`src/rtl/fifo_stream_reader_if.sv`:
```
// Stream-reader bus: the FIFO read port on one side and the valid/ready
// output stream on the other.
//   master : the reader controller (drives fifo_rd_en, m_data, m_valid)
//   slave  : the environment (the FIFO read port plus the downstream sink)
interface fifo_stream_reader_if #(
  parameter int FIFO_WIDTH = 16
);
  logic                  fifo_empty;
  logic [FIFO_WIDTH-1:0] fifo_data_out;
  logic                  fifo_underflow;
  logic                  fifo_rd_en;
  logic [FIFO_WIDTH-1:0] m_data;
  logic                  m_valid;
  logic                  m_ready;

  modport master (
    input  fifo_empty, fifo_data_out, fifo_underflow, m_ready,
    output fifo_rd_en, m_data, m_valid
  );

  modport slave (
    output fifo_empty, fifo_data_out, fifo_underflow, m_ready,
    input  fifo_rd_en, m_data, m_valid
  );
endinterface

```
`src/rtl/fifo_stream_reader.sv`:
```
// fifo_stream_reader: drains a synchronous FIFO read port (one-cycle read
// latency) into a 2-entry skid buffer and presents the words on a
// valid/ready stream. A read is only requested when a free slot is
// guaranteed for the returning word, so the FIFO is never underflowed by
// this block and one word per cycle is sustained with m_ready held high.
//
// Ports:
//   clk, rst_n     clock, asynchronous active-low reset
//   bus            fifo_stream_reader_if.master
//                    fifo_empty / fifo_data_out / fifo_underflow (in)
//                    fifo_rd_en (out, combinational)
//                    m_data / m_valid (out, registered), m_ready (in)
//   rd_count       words handed downstream, wraps modulo 2^CNT_WIDTH
//   err_underflow  sticky, set when fifo_underflow is observed high
module fifo_stream_reader #(
  parameter int FIFO_WIDTH = 16,
  parameter int CNT_WIDTH  = 16
) (
  input  logic                 clk,
  input  logic                 rst_n,
  fifo_stream_reader_if.master bus,
  output logic [CNT_WIDTH-1:0] rd_count,
  output logic                 err_underflow
);

  logic                  inflight_q, inflight_d;
  logic [1:0]            occ_q, occ_d;
  logic [FIFO_WIDTH-1:0] head_q, head_d;
  logic [FIFO_WIDTH-1:0] tail_q, tail_d;
  logic [CNT_WIDTH-1:0]  rd_count_q, rd_count_d;
  logic                  err_q, err_d;

  logic                  pop;
  logic                  rd_en;
  logic [1:0]            occ_after_pop;
  logic [2:0]            credit;

  always_comb begin
    pop           = (occ_q != 2'd0) && bus.m_ready;
    occ_after_pop = occ_q - {1'b0, pop};
    // Slots committed once this cycle settles: words held after the pop
    // plus the word already on its way back from the FIFO.
    credit        = {1'b0, occ_after_pop} + {2'b00, inflight_q};
    rd_en         = rst_n && !bus.fifo_empty && (credit < 3'd2);

    inflight_d    = rd_en;
    occ_d         = credit[1:0];

    head_d        = head_q;
    tail_d        = tail_q;
    if (pop) begin
      head_d = tail_q;
    end
    // The returning word lands in the first slot left free after the pop;
    // with occ=1 and a pop it goes straight to the head.
    if (inflight_q) begin
      if (occ_after_pop == 2'd0) begin
        head_d = bus.fifo_data_out;
      end else begin
        tail_d = bus.fifo_data_out;
      end
    end

    rd_count_d = rd_count_q + {{(CNT_WIDTH-1){1'b0}}, pop};
    err_d      = err_q | bus.fifo_underflow;
  end

  always_ff @(posedge clk or negedge rst_n) begin
    if (!rst_n) begin
      inflight_q <= 1'b0;
      occ_q      <= 2'd0;
      head_q     <= '0;
      tail_q     <= '0;
      rd_count_q <= '0;
      err_q      <= 1'b0;
    end else begin
      inflight_q <= inflight_d;
      occ_q      <= occ_d;
      head_q     <= head_d;
      tail_q     <= tail_d;
      rd_count_q <= rd_count_d;
      err_q      <= err_d;
    end
  end

  assign bus.fifo_rd_en = rd_en;
  assign bus.m_valid    = (occ_q != 2'd0);
  assign bus.m_data     = head_q;
  assign rd_count       = rd_count_q;
  assign err_underflow  = err_q;

endmodule

```
`src/flat_wrapper.sv`:
```
// flat-port wrapper written by rule: the top's interface ports become plain ports
module fifo_stream_reader_flat 
#(
  parameter int FIFO_WIDTH = 16,
  parameter int CNT_WIDTH  = 16
)
  (clk, rst_n, rd_count, err_underflow, bus_fifo_empty, bus_fifo_data_out, bus_fifo_underflow, bus_m_ready, bus_fifo_rd_en, bus_m_data, bus_m_valid);
  fifo_stream_reader_if #(.FIFO_WIDTH(FIFO_WIDTH)) bus_i ();
  input  logic clk;
  input  logic rst_n;
  output logic [CNT_WIDTH-1:0] rd_count;
  output logic err_underflow;
  input wire logic [$bits(bus_i.fifo_empty)-1:0] bus_fifo_empty;
  input wire logic [$bits(bus_i.fifo_data_out)-1:0] bus_fifo_data_out;
  input wire logic [$bits(bus_i.fifo_underflow)-1:0] bus_fifo_underflow;
  input wire logic [$bits(bus_i.m_ready)-1:0] bus_m_ready;
  output wire logic [$bits(bus_i.fifo_rd_en)-1:0] bus_fifo_rd_en;
  output wire logic [$bits(bus_i.m_data)-1:0] bus_m_data;
  output wire logic [$bits(bus_i.m_valid)-1:0] bus_m_valid;
  assign bus_i.fifo_empty = bus_fifo_empty;
  assign bus_i.fifo_data_out = bus_fifo_data_out;
  assign bus_i.fifo_underflow = bus_fifo_underflow;
  assign bus_i.m_ready = bus_m_ready;
  assign bus_fifo_rd_en = bus_i.fifo_rd_en;
  assign bus_m_data = bus_i.m_data;
  assign bus_m_valid = bus_i.m_valid;
  fifo_stream_reader #(.FIFO_WIDTH(FIFO_WIDTH), .CNT_WIDTH(CNT_WIDTH)) u_core (.clk(clk), .rst_n(rst_n), .bus(bus_i), .rd_count(rd_count), .err_underflow(err_underflow));
endmodule
```
`config.mk`:
```
export PLATFORM = ihp-sg13g2
export DESIGN_NAME = fifo_stream_reader_flat
export DESIGN_NICKNAME = d
export VERILOG_FILES = /design/src/rtl/fifo_stream_reader_if.sv /design/src/rtl/fifo_stream_reader.sv /design/src/flat_wrapper.sv
export SDC_FILE = /design/constraint.sdc
export NUM_CORES = 1
export LEC_CHECK = 0
export BUFFER_PORTS_ARGS = -buffer_cell sg13g2_buf_2
export CORE_MARGIN = 24
export CORE_UTILIZATION = 55
export CTS_BUF_LIST = sg13g2_buf_16
export DETAILED_ROUTE_END_ITERATION = 6
export PLACE_DENSITY = 0.9
export SYNTH_ARGS = -nofsm -noshare
export SYNTH_HDL_FRONTEND = slang
export SYNTH_SLANG_ARGS = --single-unit
export TNS_END_PERCENT = 30
```
`constraint.sdc`:
```
create_clock -name clk -period 1.91 [get_ports clk]
set_clock_uncertainty 0.15 [all_clocks]
set_input_delay 0.0955 -clock clk [delete_from_list [all_inputs] [get_ports clk]]
set_output_delay 0.0955 -clock clk [all_outputs]
set_load 0.03 [all_outputs]
```
# After elaboration in Yosys (flattened, before gate mapping)
# Cells that the tools add are included.
[op_classes] n_addsub=3 n_lt_le_gt_ge=1 n_mux=3 bitwise=2 n_reduce_logical=7
[ops] cell="two-way mux 16 bit" n=3
[ops] cell="adder 16 x 1 -> 16 bit" n=1
[ops] cell="adder 2 x 1 -> 3 bit" n=1
[ops] cell="logical AND 1 bit" n=3
[ops] cell="less-than comparator 3 x 2 -> 1 bit, second input constant" n=1
[ops] cell="zero test 2 bit" n=1
[ops] cell="AND reduction 2 bit" n=1
[ops] cell="nonzero test 2 bit" n=1
[ops] cell="subtractor 2 x 1 -> 2 bit" n=1
[ops] cell="zero test 1 bit" n=1
[ops] cell="inverter 1 bit" n=1
[ops] cell="OR 1 bit" n=1
[totals] regBits=52 in_bits=21 out_inout_bits=35 elab_cells=22

# Longest topological paths before layout
# Gate-level depths: netlist of run 1.
[logic_depth] ltp_word=6 ltp_mapped=5 ltp_nobuf=4

# Worst setup path before layout of run 1
# OpenSTA, ideal clock, no wires.
[synth_timing] path_kind="register to register" from="register u_core.rd_count_q[2] (netlist: u_core.rd_count[2])" to="register u_core.rd_count_q[9] (netlist: u_core.rd_count[9])" setup_ns=0.126 arrival_time_ns=0.989 required_ns=1.634 path_slack_ns=0.645 stages_incl_launch_ff=5 path_buffers=0 period_less_slack_ns=1.265 cell_sequence="dfrbpq_1 -> nand4_1 -> nor3_2 -> nand4_1 -> xnor2_1"
[synth_via] elab_chain_cells=1
[synth_lines] item="from (decl)" line="fifo_stream_reader.sv:30" rtl="logic [CNT_WIDTH-1:0] rd_count_q, rd_count_d;"
[synth_lines] item="from (signal assigned)" line="fifo_stream_reader.sv:81" rtl="rd_count_q <= rd_count_d;"
[synth_lines] item="adder 16 x 1 -> 16 bit" line="fifo_stream_reader.sv:64" rtl="rd_count_d = rd_count_q + {{(CNT_WIDTH-1){1'b0}}, pop};"
[synth_lines] item="named net u_core.rd_count_d[9]" line="fifo_stream_reader.sv:30"
# The timed path passes the listed nets, and every way through them passes these cells.
# A chain may end at the register's enable or synchronous reset.

# Worst setup path in the final report of run 1
[layout_timing] from="register u_core.occ_q[1]" to="register u_core.head_q[12] (netlist: u_core.bus.m_data[12])"
[layout_via] elab_chain_cells=6 word_cells_on_any_way=7 classes_between="1 x add/sub; 3 x mux; 3 x reduce/logical"
[layout_lines] item="from (decl)" line="fifo_stream_reader.sv:27" rtl="logic [1:0] occ_q, occ_d;"
[layout_lines] item="from (signal assigned)" line="fifo_stream_reader.sv:71" rtl="occ_q <= 2'd0;"
[layout_lines] item="from (signal assigned)" line="fifo_stream_reader.sv:78" rtl="occ_q <= occ_d;"
[layout_lines] item="nonzero test 2 bit" line="fifo_stream_reader.sv:39" rtl="pop = (occ_q != 2'd0) && bus.m_ready;"
[layout_lines] item="logical AND 1 bit" line="fifo_stream_reader.sv:39"
[layout_lines] item="subtractor 2 x 1 -> 2 bit" line="fifo_stream_reader.sv:40" rtl="occ_after_pop = occ_q - {1'b0, pop};"
[layout_lines] item="zero test 2 bit" line="fifo_stream_reader.sv:57" rtl="if (occ_after_pop == 2'd0) begin"
[layout_lines] item="two-way mux 16 bit" line="fifo_stream_reader.sv:57"
[layout_lines] item="two-way mux 16 bit *" line="fifo_stream_reader.sv:56" rtl="if (inflight_q) begin"
[layout_lines] item="to (signal assigned)" line="fifo_stream_reader.sv:72" rtl="head_q <= '0;"
[layout_lines] item="to (signal assigned)" line="fifo_stream_reader.sv:79" rtl="head_q <= head_d;"
[layout_lines] item="to (decl)" line="fifo_stream_reader.sv:28" rtl="logic [FIFO_WIDTH-1:0] head_q, head_d;"
# Every way passes the cells marked *; elsewhere a longest branch is shown, timed or not.

==> results of run 1 <==
-- per-layer routing --
layer	part of all wire [%]	GRT usage, %	vias up
Metal1	-	-	809
Metal2	57	16.9	660
Metal3	41	9.23	29
Metal4	1.8	0.104	0
Metal5	0	0	-
-- layout by cell type, fill, tap and decap left out, drive strengths merged --
cell type    netlist  routed
buf                5      81
xnor2             14      14
and4               1       1
nor2               3       3
and2               2       2
xor2               3       3
or2                2       2
a21oi              3       3
dlygate4sd3        0      18
o21ai              3       3
inv                5       9
dfrbpq            52      52
nand3              3       3
nor3               3       3
nand2              7       7
nor2b              2       2
nand4              5       5
mux2              48      48
and3               1       1
-- per-stage QoR --
stage / instance area, um^2 / utilization (%) / hold slack, ps / instances / power, mW
floorplan: 4070 / - / 42.5 / 162 / 2.72
CTS: 5370 / 75.2 / 10.7 / 260 / 4.07
detailed placement: 4650 / 65.0 / 78.4 / 229 / 3.04
global route: 5370 / 75.2 / 23.2 / 260 / 4.22
finish: 5370 / 75.2 / 25.4 / 260 / 4.06
global placement: 4650 / 65.0 / 73.4 / 229 / 3.01
-- flip-flops by register name (all words and copies together) (netlist names) --
| signal | count |
|---|---|
| u_core.bus.m_data | 16 |
| u_core.rd_count | 16 |
| u_core.tail_q | 16 |
| u_core.occ_q | 2 |
| u_core.err_underflow | 1 |
| u_core.inflight_q | 1 |
-- logic make-up (layout without fill, tap and decap cells) --
family,count (synthesis),count (layout),synth area share (%)
AO/OA/AOI/OAI,6,6,1.34
multiplexers,48,48,21.4
AND/OR/NAND/NOR,29,29,6.74
buffers and inverters,10,108,1.78
flip-flops,52,52,62.7
XOR/XNOR,17,17,6.07
-- power groups by stage --
stage,clock [mW],sequential [mW],combinational (mW)
floorplan,0,2.33,0.382
global placement,0,2.16,0.847
detailed placement,0,2.17,0.868
CTS,1.01,2.17,0.901
global route,1.05,2.21,0.957
finish,0.997,2.17,0.892
-- what timing repair did --
action	CTS	global route
hold endpoints to repair	32	0
hold buffers	18	0
endpoints found under the setup margin	0	0
setup buffers	0	0
-- final cells by class --
cell class / instances / area [um^2]
inverters: 5 / 27.2
fillers: 267 / 1770
clock buffers: 9 / 408
flip-flops and latches: 52 / 2550
repair buffers: 90 / 920
multi-input cells: 100 / 1450
clock inverters: 4 / 21.8
-- worst paths after layout --
path                                      from               endpoint  slack, ps  depth (start not counted)
max                            u_core.occ_q[1]  u_core.bus.m_data[12]        410                          5
min                                      rst_n        u_core.occ_q[1]         30                          1
max reg2reg                    u_core.occ_q[1]  u_core.bus.m_data[12]        410                          5
min reg2reg                u_core.rd_count[15]    u_core.rd_count[15]        140                          1
max in group asynchronous                rst_n  u_core.bus.m_data[12]       1060                          3
min in group clk                         rst_n      u_core.inflight_q         30                          3
==> flow_summary.toml, run 1 <==
[die]
dieArea_mm2 = 0.0180
core_area_mm2 = 0.00715
initial_core_util_pct = 56.9
rows = 22
nWellTaps = 0
die_h_um = 134
die_width_um = 134
pin_count = 56

[place]
gp_congestion = 0.523
hpwl_um = 5740
dp_slack_ps = 424
port_buffers = 55

[critical_path]
crit_top_cell = "mux2_1"
critPathLaunchType = "flip-flop"
cpMaxStageDelayCell = "o21ai_1"
cp_top_family = "buffers and inverters"
cp-end-kind = "flip-flop"
crit_type = "flip-flop to flip-flop"
cp.arrival_ps = 1390
crit_required_ps = 1800
crit_chain = "o21ai_1 -> buf_1 -> buf_2 -> mux2_1 -> mux2_1"
path_max_fanout = 8
crit_buf_inv = 2
cp_slowest_stage_delay_ps = 300

[clock_network]
tritoncts = "built"
cts.sinks = 52
clk_latency_ps = 160
htreeDepth = 3
clock_path_buffers = 2
cts_made_buffers = 9
clkTransAtPathRegs_ps = 20
post_cts.resized_instances = 0
clockRootBuffer = "buf_16"

[detailed_routing]
route.detailed.drc = 0
wirelength_um = 7800
route.metal3.wl_um = 3210
vias = 1498
drt_iter0_markers = 66
routedWlPerCell_um = 30.0
metal2Wirelength_um = 4450
dr.pass1.iters = 4
ant_nets = 0
wl_metal4_um = 137
via_per_inst = 5.76

[power]
pwr-share-comb_pct = 22.0
leakagePower_nw = 162
power.switching_mw = 0.910
cellPowerDensity_mw_per_mm2 = 756
power_frac_seq_pct = 53.5
power_frac_clock_pct = 24.6
sw_frac_of_total_pct = 22.4
ir_drop_mv = 3.22
p_int_mw = 3.15

[timing]
tns_ps = 0
drv_fanout = 0
fmax_mhz = 667
setup_ws_ps = 410
fin_crit_ps = 1500
fin_crit_sh_pct = 78.5
setup_viol = 0
rsz0062_at_grt = "false"
slew_viol_final = 0
tightest_slew_ps = 400
max_slew_margin_pct = 84.0
hold_viol = 0

[yosys]
ys_seq_area_share_pct = 62.7
synthTopCellsByCount = "dfrbpq_1 (52), mux2_1 (48), xnor2_1 (14)"
syn_inst = 162
synth_area_per_cell_um2 = 25.1
synth_top_area_cell = "dfrbpq_1"
synth-seq-cells = 52
yosysWarnings = 1
synth.distinct_cells = 20
yosysMostFrequentCell = "dfrbpq_1"
ys.flop_type = "dfrbpq_1"
syn_nets = 183
synth_top_area_share_pct = 62.7
synth.area.top_cells = "dfrbpq_1 (63%), mux2_1 (21%), xnor2_1 (5.0%)"
syn_area_mm2 = 0.00407

[flow_run]
maxCapViolCount = 0

[grt]
grt_use_total_pct = 6.32
grt_overflow = 0
grt_pass1_wl_um = 12100
antenna_found_initial = 0
grt_max_degree = 9
first_global_vias = 1647

[layout]
drive_above_1_share_pct = 26.2
diodes = 0
syn_to_final_growth_pct = 32.1
fin_nets = 279

[hold_path]
min_path_type = "input port to async pin"

[status]
outcome = "completed"
No activity file was read; power rests on OpenSTA's default activity.
==> inputs of run 2 (changes only) <==
--- a/config.mk
+++ b/config.mk
@@ -5,12 +5,13 @@
 export SDC_FILE = /design/constraint.sdc
 export NUM_CORES = 1
 export LEC_CHECK = 0
+export ABC_AREA = 1
 export BUFFER_PORTS_ARGS = -buffer_cell sg13g2_buf_2
 export CORE_MARGIN = 24
-export CORE_UTILIZATION = 55
+export CORE_UTILIZATION = 53
 export CTS_BUF_LIST = sg13g2_buf_16
 export DETAILED_ROUTE_END_ITERATION = 6
-export PLACE_DENSITY = 0.9
+export PLACE_DENSITY = 0.88
 export SYNTH_ARGS = -nofsm -noshare
 export SYNTH_HDL_FRONTEND = slang
 export SYNTH_SLANG_ARGS = --single-unit
==> constraint.sdc (replaced) <==
create_clock -name clk -period 1.5 [get_ports clk]
set_clock_uncertainty 0.15 [all_clocks]
set_input_delay 0.075 -clock clk [delete_from_list [all_inputs] [get_ports clk]]
set_output_delay 0.075 -clock clk [all_outputs]
set_load 0.03 [all_outputs]
==> flow_summary.toml, run 2 <==
[critical_path]
path_max_fanout = 3
crit_required_ps = 1390
critPathLaunchType = "flip-flop"
worstRegToRegCells = 11
crit_type = "flip-flop to flip-flop"
r2r-end = "u_core.rd_count[15]"
cp-end-kind = "flip-flop"
crit_chain = "nor2_2 -> nor3_2 -> nand4_1 -> buf_1 -> nor3_2 -> nand3_1 -> nor3_2 -> nand3_1 -> nor3_2 -> nand3_1 -> nand2_1"
cp.arrival_ps = 1510
crit_buf_inv = 1
reg2reg_slack_ps = -110
cpMaxStageDelayCell = "dfrbpq_2"
cp_top_family = "simple AND/OR/NAND/NOR gates"
cp_slowest_stage_delay_ps = 190
reg2reg_from = "u_core.occ_q[0]"
crit_top_cell = "nor3_2"

[yosys]
yosysMostFrequentCell = "dfrbpq_1"
syn_area_mm2 = 0.00408
synth-seq-cells = 52
synth_area_per_cell_um2 = 17.3
synth_top_area_share_pct = 62.4
synthSimpleGateAreaFrac_pct = 13.6
synth_top_area_cell = "dfrbpq_1"
yosysWarnings = 1
synth_comb_area_leader = "simple AND/OR/NAND/NOR gates"
syn_inst = 236
ys.flop_type = "dfrbpq_1"
synth-compound-area-share_pct = 12.3
syn_nets = 257
synthMuxAreaShare_pct = 0
synth_xor_area_share_pct = 3.91
ys_seq_area_share_pct = 62.4
synth.area.top_cells = "dfrbpq_1 (62%), a21oi_1 (7.6%), inv_1 (5.9%)"
synth.distinct_cells = 18
synthTopCellsByCount = "dfrbpq_1 (52), inv_1 (44), a21oi_1 (34)"

[hold_path]
hold_end = "u_core.rd_count[0]"
worstHoldStart = "bus_m_ready"
min_path_type = "input port to flip-flop"
hold_depth = 5

[die]
nWellTaps = 0
pin_count = 56
core_area_mm2 = 0.00726
die_h_um = 136
dieArea_mm2 = 0.0184
rows = 22
die_width_um = 136
initial_core_util_pct = 56.2

[layout]
final_cell_mix = "buf_2 (59), dfrbpq_1 (50), inv_1 (47), buf_1 (40), a21oi_1 (34)"
diodes = 0
fin_nets = 380
syn_to_final_growth_pct = 38.3
final_common_cell = "buf_2"
multi_input_area_mm2 = 0.00122
fin_cells = 361
drive_above_1_share_pct = 22.4
seq_area_mm2 = 0.00255
nFillCells = 290

[place]
dp_slack_ps = -111
hpwl_um = 5810
dp.cells = 317
port_buffers = 55
gp_congestion = 0.503

[timing]
drv_fanout = 0
fin_crit_sh_pct = 108
max_slew_margin_pct = 90.8
fin_crit_ps = 1610
fmax_mhz = 620
setup_ws_ps = -113
rsz0062_at_grt = "true"
tightest_slew_ps = 231
hold_viol = 0
slew_viol_final = 0
setup_viol = 6

[flow_run]
maxCapViolCount = 0

[detailed_routing]
wl_metal4_um = 146
vias = 1911
wirelength_um = 7990
route.detailed.drc = 0
dr.pass1.iters = 4
metal2Wirelength_um = 4520
routedWlPerCell_um = 22.1
ant_nets = 0
via_per_inst = 5.29
route.metal3.wl_um = 3320
drt_iter0_markers = 128

[clock_network]
cts.sinks = 52
cts_made_buffers = 9
clockRootBuffer = "buf_16"
htreeDepth = 3
tritoncts = "built"
clock_path_buffers = 2
clk_latency_ps = 160
clkTransAtPathRegs_ps = 20

[grt]
antenna_found_initial = 0
grt_overflow = 0
grt_use_total_pct = 6.30
first_global_vias = 2006
grt_max_degree = 9
grt_pass1_wl_um = 12700

[power]
ir_drop_mv = 9.58
power_mw = 5.35
leakagePower_nw = 152
cellPowerDensity_mw_per_mm2 = 948

[status]
violations = "negative setup slack"
outcome = "finished with violations"
-- run 2: changes by cell type after synthesis, sizes merged, moves of 9 or more --
| cell | before | now |
|---|---|---|
| nor3 | 3 | 20 |
| nor2 | 3 | 25 |
| mux2 | 48 | 0 |
| o21ai | 3 | 20 |
| xnor2 | 14 | 5 |
| inv | 5 | 45 |
| a21oi | 3 | 34 |
-- run 2: routing by layer --
layer   up-vias  track usage [%]  part of all wire, %
Metal2      838             16.4                   57
Metal5        -                0                    0
Metal1     1048                -                    -
Metal3       25             9.47                   42
Metal4        0            0.127                  1.8
-- run 2: timing repair --
| item | 4_1_cts | 5_1_grt |
|---|---|---|
| hold buffers | 19 | 0 |
| endpoints found under the setup margin | 4 | 7 |
| setup buffers | 9 | 4 |
| gates cloned | 0 | 0 |
| gates resized for setup | 3 | 2 |
| hold endpoints to repair | 37 | 0 |
| pin swaps | 5 | 6 |
-- run 2: kinds of logic after synthesis --
logic type / after synthesis
AO/OA/AOI/OAI: 55
buffers and inverters: 54
AND/OR/NAND/NOR: 64
XOR/XNOR: 11
flip-flops: 52
-- run 2: layout make-up --
type	count	share of cell area, %
Multi-Input combinational cell	130	21.7
Sequential cell	52	45.2
Timing Repair Buffer	121	21.1
Clock inverter	4	0.386
Clock buffer	9	7.23
Inverter	45	4.47
-- run 2: worst max-delay path by stage --
stage / end / cells after the start / start / slack [ps]
floorplan: u_core.rd_count[15] / 11 / u_core.rd_count[0] / -330
global placement: u_core.rd_count[15] / 11 / u_core.rd_count[0] / -6
detailed placement: u_core.rd_count[15] / 11 / u_core.occ_q[0] / -110
CTS: u_core.rd_count[15] / 10 / u_core.rd_count[0] / -80
global route: u_core.rd_count[14] / 10 / u_core.occ_q[0] / -250
finish: u_core.rd_count[15] / 11 / u_core.occ_q[0] / -110
-- run 2: power by group --
group / internal (mW) / total (mW) / switching (mW)
sequential: 2.58 / 2.71 / 0.137
combinational: 0.518 / 1.37 / 0.854
clock: 0.879 / 1.27 / 0.388
-- run 2: per-stage QoR --
stage	util, %	instance area, um^2	hold slack [ps]	setup TNS [ps]
global route	77.7	5640	97.5	-1280
global placement	66.0	4790	49.9	-6.35
detailed placement	66.0	4790	52.5	-208
finish	77.7	5640	53.8	-397
CTS	77.2	5610	54.8	-215
floorplan	-	4090	22.0	-1310
-- run 2: worst reg2reg max path, delay by kind of cell (launching register included) --
family / cells / stage delay, ps
buffers and inverters: 1 / 110
DFF: 1 / 190
and+or+nand+nor: 10 / 1060
==> inputs of run 3 (changes only) <==
--- a/config.mk
+++ b/config.mk
@@ -12,6 +12,7 @@
 export CTS_BUF_LIST = sg13g2_buf_16
 export DETAILED_ROUTE_END_ITERATION = 6
 export PLACE_DENSITY = 0.88
+export REMOVE_ABC_BUFFERS = 1
 export SYNTH_ARGS = -nofsm -noshare
 export SYNTH_HDL_FRONTEND = slang
 export SYNTH_SLANG_ARGS = --single-unit
==> flow_summary.toml, run 3 (synthesized netlist as in run 2, its figures left out) <==
[timing]
hold_viol = 0
fin_hold_ws_ps = 43.9
fin_crit_ps = 1560
fin_crit_sh_pct = 104
slew_viol_final = 0
setup_ws_ps = -63.4
drv_fanout = 0
tightest_slew_ps = 218
max_slew_margin_pct = 91.3
fmax_mhz = 640
rsz0062_at_grt = "true"
setup_viol = 1
tns_ps = -63.4

[power]
cellPowerDensity_mw_per_mm2 = 966
ir_drop_mv = 7.77
power_mw = 5.34
leakagePower_nw = 158

[detailed_routing]
wirelength_um = 8450
dr.pass1.iters = 4
via_per_inst = 5.56
vias = 1936
route.metal3.wl_um = 3500
drt_iter0_markers = 172
routedWlPerCell_um = 24.3
route.detailed.drc = 0
wl_metal4_um = 334
ant_nets = 0
metal2Wirelength_um = 4610

[critical_path]
worstRegToRegCells = 12
cp_slowest_stage_delay_ps = 190
reg2reg_slack_ps = -60
r2r-end = "u_core.rd_count[15]"
cp_top_family = "simple AND/OR/NAND/NOR gates"
crit_chain = "nor2_2 -> nor3_2 -> nand4_1 -> nor3_2 -> nand3_1 -> nor3_2 -> nand3_1 -> buf_1 -> nor2_2 -> nand3_1 -> nand2_1 -> nand2_1"
crit_buf_inv = 1
cpMaxStageDelayCell = "dfrbpq_2"
crit_type = "flip-flop to flip-flop"
critPathLaunchType = "flip-flop"
cp-end-kind = "flip-flop"
endpoint = "u_core.rd_count[15]"
cp.arrival_ps = 1460
critPathLaunch = "u_core.occ_q[1]"
path_depth = 12
reg2reg_from = "u_core.occ_q[1]"
crit_required_ps = 1400
path_max_fanout = 3

[status]
outcome = "finished with violations"
violations = "negative setup slack"

[place]
dp_slack_ps = -36.1
port_buffers = 55
placed_area_mm2 = 0.00475
gp_congestion = 0.498
dp.cells = 313
hpwl_um = 6140

[layout]
final_common_cell = "buf_2"
syn_to_final_growth_pct = 35.5
diodes = 0
stdcell_area_mm2 = 0.00553
postLayoutCoreUtil_pct = 76.1
fin_nets = 367
final_cell_mix = "buf_2 (56), dfrbpq_1 (49), inv_1 (47), a21oi_1 (34), buf_1 (31)"
drive_above_1_share_pct = 22.1
fin_cells = 348

[grt]
grt_use_total_pct = 6.58
first_global_vias = 1963
antenna_found_initial = 0
grt_pass1_wl_um = 13000
grt_max_degree = 9
grt_overflow = 0

[die]
initial_core_util_pct = 56.2
core_area_mm2 = 0.00726
die_h_um = 136
nWellTaps = 0
dieArea_mm2 = 0.0184
pin_count = 56
rows = 22
die_width_um = 136

[clock_network]
clk_latency_ps = 160
tritoncts = "built"
clockRootBuffer = "buf_16"
cts.sinks = 52
clkTransAtPathRegs_ps = 20
htreeDepth = 3
cts_made_buffers = 9
clock_path_buffers = 2

[flow_run]
maxCapViolCount = 0

[hold_path]
min_path_type = "input port to flip-flop"
[run 3: area by class of cell]
class                   count  area, um^2
inverters                  45         252
fillers                   287        1730
clock buffers               9         408
clock inverters             4        21.8
flip-flops and latches     52        2550
multi-input cells         130        1220
repair buffers            108        1070
[run 3: worst register-to-register path: stages (launching register included)]
cell and delay [ps]:
dfrbpq_2 190, nor2_2 50, nor3_2 90, nand4_1 150, nor3_2 110, nand3_1 130
nor3_2 100, nand3_1 140, buf_1 110, nor2_2 70, nand3_1 80, nand2_1 40
nand2_1 40
[run 3: per-layer routing]
layer   GRT usage [%]  share of wire [%]  vias to the layer above
Metal1              -                  -                     1019
Metal2           17.4                 55                      859
Metal3           9.67                 41                       56
Metal4          0.204                4.0                        2
Metal5              0              0.036                        -
[run 3: how the worst min path moves through the flow]
stage	to	slack, ps	from	depth (start not counted)
6_report	u_core.occ_q[0]	40	bus_m_ready	3
5_1_grt	u_core.occ_q[0]	50	bus_m_ready	3
4_1_cts	u_core.occ_q[0]	30	bus_m_ready	3
3_5_place_dp	u_core.inflight_q	50	bus_fifo_empty	2
3_3_place_gp	u_core.inflight_q	50	bus_fifo_empty	2
2_1_floorplan	u_core.bus.m_data[0]	20	rst_n	0
[run 3: power breakdown]
part	switching (mW)	internal, mW	total, mW
registers	0.162	2.58	2.74
logic	0.856	0.475	1.33
clock network	0.391	0.879	1.27
total	1.41	3.93	5.34
[run 3: timing repair]
item,CTS,global route
endpoints found under the setup margin,2,6
hold buffers,20,0
gates resized for setup,4,2
hold endpoints to repair,34,0
setup buffers,1,1
